--- config.mk ---
export PLATFORM = asap7
export DESIGN_NAME = micro_op_queue_flat
export DESIGN_NICKNAME = d
export VERILOG_FILES = /design/src/rtl/micro_op_queue_if.sv /design/src/rtl/micro_op_queue.sv /design/src/flat_wrapper.sv
export SDC_FILE = /design/constraint.sdc
export NUM_CORES = 1
export LEC_CHECK = 0
export BUFFER_PORTS_ARGS = -buffer_cell BUFx2_ASAP7_75t_R
export CORE_MARGIN = 2.5
export CORE_UTILIZATION = 25
export CORNER = BC
export CTS_BUF_LIST = BUFx4_ASAP7_75t_R
export DETAILED_ROUTE_END_ITERATION = 6
export PLACE_DENSITY = 0.49
export REMOVE_ABC_BUFFERS = 1
export SETUP_SLACK_MARGIN = 10.0
export SKIP_CTS_REPAIR_TIMING = 1
export SYNTH_ARGS = -nofsm -noshare
export SYNTH_HDL_FRONTEND = slang
export SYNTH_SLANG_ARGS = --single-unit
--- constraint.sdc ---
# times in ps, capacitances in fF
create_clock -name clk -period 610 [get_ports clk]
set_input_delay 0 -clock clk [delete_from_list [all_inputs] [get_ports clk]]
set_output_delay 0 -clock clk [all_outputs]
set_load 2 [all_outputs]
--- src/rtl/micro_op_queue_if.sv ---
// Front-end enqueue / decode-head bus for micro_op_queue.
// The queue takes the slave modport; the front end / decode side takes master.
interface micro_op_queue_if #(
  parameter int unsigned DEPTH_LOG  = 3,
  parameter int unsigned MICRO_W    = 8,
  parameter int unsigned REG_ADDR_W = 4,
  parameter int unsigned IMM_W      = 32,
  parameter int unsigned BIT_MODE_W = 2,
  parameter int unsigned ADDR_W     = 32
);
  logic                  enq_valid;
  logic                  enq_ready;
  logic [MICRO_W-1:0]    enq_opcode;
  logic [REG_ADDR_W-1:0] enq_reg_addr_d;
  logic [REG_ADDR_W-1:0] enq_reg_addr_s;
  logic [REG_ADDR_W-1:0] enq_reg_addr_t;
  logic [IMM_W-1:0]      enq_immediate;
  logic [BIT_MODE_W-1:0] enq_bit_mode;
  logic                  enq_efl_mode;
  logic [ADDR_W-1:0]     enq_pc;

  logic [MICRO_W-1:0]    deq_opcode_head;
  logic [REG_ADDR_W-1:0] deq_reg_addr_d_head;
  logic [REG_ADDR_W-1:0] deq_reg_addr_s_head;
  logic [REG_ADDR_W-1:0] deq_reg_addr_t_head;
  logic [IMM_W-1:0]      deq_immediate_head;
  logic [BIT_MODE_W-1:0] deq_bit_mode_head;
  logic                  deq_efl_mode_head;
  logic [ADDR_W-1:0]     deq_pc_head;
  logic                  deq_valid;

  logic [DEPTH_LOG:0]    count;
  logic                  stall;
  logic                  flush;

  modport master (
    output enq_valid, enq_opcode, enq_reg_addr_d, enq_reg_addr_s, enq_reg_addr_t,
           enq_immediate, enq_bit_mode, enq_efl_mode, enq_pc, stall, flush,
    input  enq_ready, deq_opcode_head, deq_reg_addr_d_head, deq_reg_addr_s_head,
           deq_reg_addr_t_head, deq_immediate_head, deq_bit_mode_head,
           deq_efl_mode_head, deq_pc_head, deq_valid, count
  );

  modport slave (
    input  enq_valid, enq_opcode, enq_reg_addr_d, enq_reg_addr_s, enq_reg_addr_t,
           enq_immediate, enq_bit_mode, enq_efl_mode, enq_pc, stall, flush,
    output enq_ready, deq_opcode_head, deq_reg_addr_d_head, deq_reg_addr_s_head,
           deq_reg_addr_t_head, deq_immediate_head, deq_bit_mode_head,
           deq_efl_mode_head, deq_pc_head, deq_valid, count
  );
endinterface

--- src/rtl/micro_op_queue.sv ---
// Micro-op FIFO between the x86 front end and decode_phase; flush drops all entries.
// Define MICRO_OP_QUEUE_BYPASS_EN for zero-latency empty-queue bypass.
module micro_op_queue #(
  parameter int unsigned DEPTH_LOG  = 3,
  parameter int unsigned MICRO_W    = 8,
  parameter int unsigned REG_ADDR_W = 4,
  parameter int unsigned IMM_W      = 32,
  parameter int unsigned BIT_MODE_W = 2,
  parameter int unsigned ADDR_W     = 32
) (
  input  logic             clk,
  input  logic             rstn,
  micro_op_queue_if.slave  bus
);
  localparam int unsigned DEPTH   = 2 ** DEPTH_LOG;
  localparam int unsigned ENTRY_W = MICRO_W + 3 * REG_ADDR_W + IMM_W + BIT_MODE_W + 1 + ADDR_W;
  localparam logic [DEPTH_LOG:0] FULL_CNT = (DEPTH_LOG + 1)'(DEPTH);

  logic [ENTRY_W-1:0]   r_mem [DEPTH];
  logic [DEPTH_LOG-1:0] r_rp;
  logic [DEPTH_LOG-1:0] r_wp;
  logic [DEPTH_LOG:0]   r_count;

  logic                 w_full;
  logic                 w_empty;
  logic                 w_bypass;
  logic                 w_push;
  logic                 w_pop;
  logic [ENTRY_W-1:0]   w_enq_entry;
  logic [ENTRY_W-1:0]   w_head_entry;

  assign w_enq_entry = {bus.enq_opcode, bus.enq_reg_addr_d, bus.enq_reg_addr_s,
                        bus.enq_reg_addr_t, bus.enq_immediate, bus.enq_bit_mode,
                        bus.enq_efl_mode, bus.enq_pc};

  always_comb begin
    w_full   = (r_count == FULL_CNT);
    w_empty  = (r_count == '0);
`ifdef MICRO_OP_QUEUE_BYPASS_EN
    w_bypass = w_empty & bus.enq_valid & ~bus.flush;
`else
    w_bypass = 1'b0;
`endif
    // A bypassed micro-op that decode takes this cycle never touches storage.
    w_push   = bus.enq_valid & ~w_full & ~bus.flush & ~(w_bypass & ~bus.stall);
    w_pop    = ~bus.stall & ~w_empty & ~bus.flush;
  end

  always_comb begin
    w_head_entry = '0;
    if (w_bypass) begin
      w_head_entry = w_enq_entry;
    end else if (!w_empty) begin
      w_head_entry = r_mem[r_rp];
    end
  end

  assign {bus.deq_opcode_head, bus.deq_reg_addr_d_head, bus.deq_reg_addr_s_head,
          bus.deq_reg_addr_t_head, bus.deq_immediate_head, bus.deq_bit_mode_head,
          bus.deq_efl_mode_head, bus.deq_pc_head} = w_head_entry;

  assign bus.deq_valid = ~w_empty | w_bypass;
  assign bus.enq_ready = ~w_full;
  assign bus.count     = r_count;

  always_ff @(posedge clk or negedge rstn) begin
    if (!rstn) begin
      r_rp    <= '0;
      r_wp    <= '0;
      r_count <= '0;
    end else if (bus.flush) begin
      r_rp    <= '0;
      r_wp    <= '0;
      r_count <= '0;
    end else begin
      if (w_push) r_wp <= r_wp + DEPTH_LOG'(1);
      if (w_pop)  r_rp <= r_rp + DEPTH_LOG'(1);
      case ({w_push, w_pop})
        2'b10:   r_count <= r_count + (DEPTH_LOG + 1)'(1);
        2'b01:   r_count <= r_count - (DEPTH_LOG + 1)'(1);
        default: r_count <= r_count;
      endcase
    end
  end

  // Storage is intentionally not reset; occupancy alone decides what is visible.
  always_ff @(posedge clk) begin
    if (w_push) r_mem[r_wp] <= w_enq_entry;
  end
endmodule

--- src/flat_wrapper.sv ---
// flat-port wrapper written by rule: the top's interface ports become plain ports
module micro_op_queue_flat 
#(
  parameter int unsigned DEPTH_LOG  = 3,
  parameter int unsigned MICRO_W    = 8,
  parameter int unsigned REG_ADDR_W = 4,
  parameter int unsigned IMM_W      = 32,
  parameter int unsigned BIT_MODE_W = 2,
  parameter int unsigned ADDR_W     = 32
)
  (clk, rstn, bus_enq_valid, bus_enq_opcode, bus_enq_reg_addr_d, bus_enq_reg_addr_s, bus_enq_reg_addr_t, bus_enq_immediate, bus_enq_bit_mode, bus_enq_efl_mode, bus_enq_pc, bus_stall, bus_flush, bus_enq_ready, bus_deq_opcode_head, bus_deq_reg_addr_d_head, bus_deq_reg_addr_s_head, bus_deq_reg_addr_t_head, bus_deq_immediate_head, bus_deq_bit_mode_head, bus_deq_efl_mode_head, bus_deq_pc_head, bus_deq_valid, bus_count);
  micro_op_queue_if #(.DEPTH_LOG(DEPTH_LOG), .MICRO_W(MICRO_W), .REG_ADDR_W(REG_ADDR_W), .IMM_W(IMM_W), .BIT_MODE_W(BIT_MODE_W), .ADDR_W(ADDR_W)) bus_i ();
  input  logic clk;
  input  logic rstn;
  input wire logic [$bits(bus_i.enq_valid)-1:0] bus_enq_valid;
  input wire logic [$bits(bus_i.enq_opcode)-1:0] bus_enq_opcode;
  input wire logic [$bits(bus_i.enq_reg_addr_d)-1:0] bus_enq_reg_addr_d;
  input wire logic [$bits(bus_i.enq_reg_addr_s)-1:0] bus_enq_reg_addr_s;
  input wire logic [$bits(bus_i.enq_reg_addr_t)-1:0] bus_enq_reg_addr_t;
  input wire logic [$bits(bus_i.enq_immediate)-1:0] bus_enq_immediate;
  input wire logic [$bits(bus_i.enq_bit_mode)-1:0] bus_enq_bit_mode;
  input wire logic [$bits(bus_i.enq_efl_mode)-1:0] bus_enq_efl_mode;
  input wire logic [$bits(bus_i.enq_pc)-1:0] bus_enq_pc;
  input wire logic [$bits(bus_i.stall)-1:0] bus_stall;
  input wire logic [$bits(bus_i.flush)-1:0] bus_flush;
  output wire logic [$bits(bus_i.enq_ready)-1:0] bus_enq_ready;
  output wire logic [$bits(bus_i.deq_opcode_head)-1:0] bus_deq_opcode_head;
  output wire logic [$bits(bus_i.deq_reg_addr_d_head)-1:0] bus_deq_reg_addr_d_head;
  output wire logic [$bits(bus_i.deq_reg_addr_s_head)-1:0] bus_deq_reg_addr_s_head;
  output wire logic [$bits(bus_i.deq_reg_addr_t_head)-1:0] bus_deq_reg_addr_t_head;
  output wire logic [$bits(bus_i.deq_immediate_head)-1:0] bus_deq_immediate_head;
  output wire logic [$bits(bus_i.deq_bit_mode_head)-1:0] bus_deq_bit_mode_head;
  output wire logic [$bits(bus_i.deq_efl_mode_head)-1:0] bus_deq_efl_mode_head;
  output wire logic [$bits(bus_i.deq_pc_head)-1:0] bus_deq_pc_head;
  output wire logic [$bits(bus_i.deq_valid)-1:0] bus_deq_valid;
  output wire logic [$bits(bus_i.count)-1:0] bus_count;
  assign bus_i.enq_valid = bus_enq_valid;
  assign bus_i.enq_opcode = bus_enq_opcode;
  assign bus_i.enq_reg_addr_d = bus_enq_reg_addr_d;
  assign bus_i.enq_reg_addr_s = bus_enq_reg_addr_s;
  assign bus_i.enq_reg_addr_t = bus_enq_reg_addr_t;
  assign bus_i.enq_immediate = bus_enq_immediate;
  assign bus_i.enq_bit_mode = bus_enq_bit_mode;
  assign bus_i.enq_efl_mode = bus_enq_efl_mode;
  assign bus_i.enq_pc = bus_enq_pc;
  assign bus_i.stall = bus_stall;
  assign bus_i.flush = bus_flush;
  assign bus_enq_ready = bus_i.enq_ready;
  assign bus_deq_opcode_head = bus_i.deq_opcode_head;
  assign bus_deq_reg_addr_d_head = bus_i.deq_reg_addr_d_head;
  assign bus_deq_reg_addr_s_head = bus_i.deq_reg_addr_s_head;
  assign bus_deq_reg_addr_t_head = bus_i.deq_reg_addr_t_head;
  assign bus_deq_immediate_head = bus_i.deq_immediate_head;
  assign bus_deq_bit_mode_head = bus_i.deq_bit_mode_head;
  assign bus_deq_efl_mode_head = bus_i.deq_efl_mode_head;
  assign bus_deq_pc_head = bus_i.deq_pc_head;
  assign bus_deq_valid = bus_i.deq_valid;
  assign bus_count = bus_i.count;
  micro_op_queue #(.DEPTH_LOG(DEPTH_LOG), .MICRO_W(MICRO_W), .REG_ADDR_W(REG_ADDR_W), .IMM_W(IMM_W), .BIT_MODE_W(BIT_MODE_W), .ADDR_W(ADDR_W)) u_core (.clk(clk), .rstn(rstn), .bus(bus_i));
endmodule
==> results.py <==
metrics = {
    "placement": {
        "dpl.hpwl_mm": 8.01,
        "gp_congestion": 0.531,
        "io_buffer_count": 184,
    },
    "global_route": {
        "grt_first_pass_wirelength_mm": 22.2,
        "gr-total-overflow": 0,
        "grt_pass1_vias": 34000,
        "grt_max_degree": 125,
        "track_usage": 0.0711,
    },
    "logic_synthesis": {
        "synth_largest_area_cell": "DFFHQNx1",
        "synthArstFlopShare": 0.0142,
        "syn_area_per_cell_um2": 0.120,
        "syn_inst": 4280,
        "yosys-top-cells-count": "709 x INVx1, 696 x DFFHQNx1, 381 x BUFx2",
        "ys_types": 30,
        "yosysWarnings": 1,
        "synth.ff_latch_count": 706,
        "ys.flop_type": "DFFHQNx1",
        "yosysMostFrequentCell": "INVx1",
        "syn_area_um2": 513,
        "seq_area_frac_synth": 0.403,
        "yosysTopAreaCellShare": 0.395,
        "synth.area.top_cells": "DFFHQNx1 40%, OA211x2 8.0%, AND4x1 7.0%, OA21x2 7.0%, OR4x1 7.0%",
    },
    "clock_tree": {
        "cts_tree": "done",
        "path_clk_slew_ps": 13,
        "numCtsBuffers": 138,
        "htreeDepth": 4,
        "clkSinkCount": 706,
        "cts_root_buf": "BUFx4",
        "clk_latency_ps": 94,
        "clockBufferDepth": 3,
    },
    "timing": {
        "tightestPinTransition_ps": 369,
        "fin_crit_ps": 475,
        "rsz0062_at_grt": "no",
        "period_share": 0.779,
        "slew_violations": 37,
        "fmax_mhz": 2100,
        "hold_viol_final": 0,
        "relSlewSlack": -0.154,
        "finalSetupViolCount": 0,
        "fin_skew_ps": 7.13,
    },
    "pwr": {
        "p_switching_uw": 1440,
        "internal-power_uw": 3530,
        "finalPower_uw": 4960,
        "power_density_nw_per_um2": 8450,
        "power_leakage_uw": 0.384,
        "p_comb_frac": 0.257,
        "seq_power_share": 0.454,
        "ir_worst_vdd_mv": 1.94,
        "power.share.switching": 0.290,
        "clock_power_share": 0.289,
    },
    "worst_setup_path": {
        "crit_path_end_kind": "output port",
        "reg2reg_slack_ps": 158,
        "arrival_ps": 475,
        "cp_slowest_cell": "BUFx3",
        "critPathMaxFanout": 109,
        "crit_type": "reg2out",
        "slowest_delay_ps": 82,
        "crit_chain": "BUFx6f -> BUFx3 -> OA211x2 -> OR3x1 -> AND3x1 -> BUFx2",
        "worstPathRequired_ps": 610,
        "crit_path_start_kind": "register",
    },
    "detailed_routing": {
        "avgViaCountPerCell": 7.82,
        "wirelength_mm": 16.3,
        "wl_per_cell_um": 2.97,
        "firstDrtPassIters": 4,
        "ant_nets": 0,
        "drtIter0Drc": 786,
        "vias": 43000,
        "drc_errors": 0,
    },
    "floorplanning": {
        "ios": 185,
        "die_w_um": 50.3,
        "core_um2": 2040,
        "die_h_um": 50.3,
        "fp.dieArea_um2": 2530,
        "placementRows": 167,
        "initial_core_util": 0.252,
    },
    "final_layout": {
        "n_antenna_cell": 0,
        "fin_util": 0.288,
        "num-fill-cells": 9726,
        "layout.nets": 5094,
        "syn2layout_area_growth_pct": 14.4,
        "drive_gt1_frac": 0.408,
    },
    "flow_run": {
        "cap_violations": 0,
    },
    "run_status": {
        "status": "finished, violations left",
        "violations": "max-slew violations",
    },
    "min_path": {
        "hold_path_class": "in2reg",
    },
}
## flip-flops by register name, summed over array words and instances (netlist names)
register,count
u_core.bus.count,4
u_core.r_mem,696
u_core.r_rp,3
u_core.r_wp,3
## routing by layer
metal  global-route usage  routed length (um)  vias up
M1                      -                   -    16300
M2                  0.175                7120    24200
M3                  0.132                7530     2192
M4                 0.0218                1310      300
M5                 0.0179                 353        0
M6                      0                   0        0
M7                      0                   0        -
## worst paths after layout
kind	startpoint	endpoint	cells past startpoint
worst min-delay path	bus_enq_pc[5]	u_core.r_mem[3][5]	8
worst max register to register	u_core.r_wp[0]	u_core.r_mem[6][79]	7
worst min register to register	u_core.r_mem[5][22]	u_core.r_mem[5][22]	2
worst max-delay path	u_core.r_rp[1]	bus_deq_pc_head[15]	6
min in group asynchronous	rstn	u_core.r_rp[0]	11
max in group asynchronous	rstn	u_core.r_wp[1]	11
## power groups by stage
| stage | Sequential [uW] | Combinational [uW] | Clock, uW |
|---|---|---|---|
| global placement | 2310 | 1140 | 0 |
| detailed placement | 2310 | 1140 | 0 |
| global route | 2260 | 1340 | 1520 |
| floorplan | 2410 | 1640 | 0 |
| CTS | 2250 | 1150 | 1450 |
| finish | 2250 | 1280 | 1440 |
## per-stage QoR
stage | worst slack (ps) | hold slack (ps) | cell area [um2] | instances | TNS (ps)
2_1_floorplan | -1176 | -16.9 | 478 | 3837 | -893035
3_3_place_gp | 249 | 3.62 | 509 | 4491 | 0
3_5_place_dp | 246 | 3.54 | 509 | 4491 | 0
4_1_cts | 164 | -105 | 530 | 4707 | 0
5_1_grt | 125 | -0.309 | 588 | 5495 | 0
6_report | 135 | 11.0 | 588 | 5495 | 0
## cells in the final DEF, fill, tap and decap left out, types with 4 or more instances in the layout
cell type and instances:
INVx1 706, AO21x2 101, OR3x1 177, OR4x1 351, BUFx6f 21, BUFx3 31
OA21x2 351, INVx3 8, BUFx2 972, DFFHQNx1 696, OR3x2 4, AND4x1 353
AND2x2 5, DFFASRHQNx1 10, NAND2x1 351, INVx2 20, OA211x2 352, INVx4 8
AO21x1 250, BUFx4 184, AND3x1 93, TIEHIx1 10
## area by class of cell
type                       count  area, um2  share of cell area
clock inverter                32       2.19             0.00372
multi-input combinational   2411        240               0.408
clock buffer                 184       18.8              0.0320
tap                          418       12.2              0.0207
inverter                     710       31.1              0.0530
timing repair buffer        1024       76.6               0.130
tie                           10      0.437            0.000744
sequential                   706        207               0.352
## logic make-up after synthesis
family / synth area share
other cells: 0.0000852
compound gates: 0.214
flops: 0.403
buf+inv: 0.131
xor+xnor: 0.000625
fa+ha+maj: 0.000398
simple gates: 0.251
## critical path, delay by kind of cell (launching register included)
kind | cells | cell delay [ps]
and+or+nand+nor | 2 | 45
AOI/OAI and AO/OA | 1 | 59
DFF | 1 | 50
buffers and inverters | 3 | 135
Power figures use the tool's default switching activity.
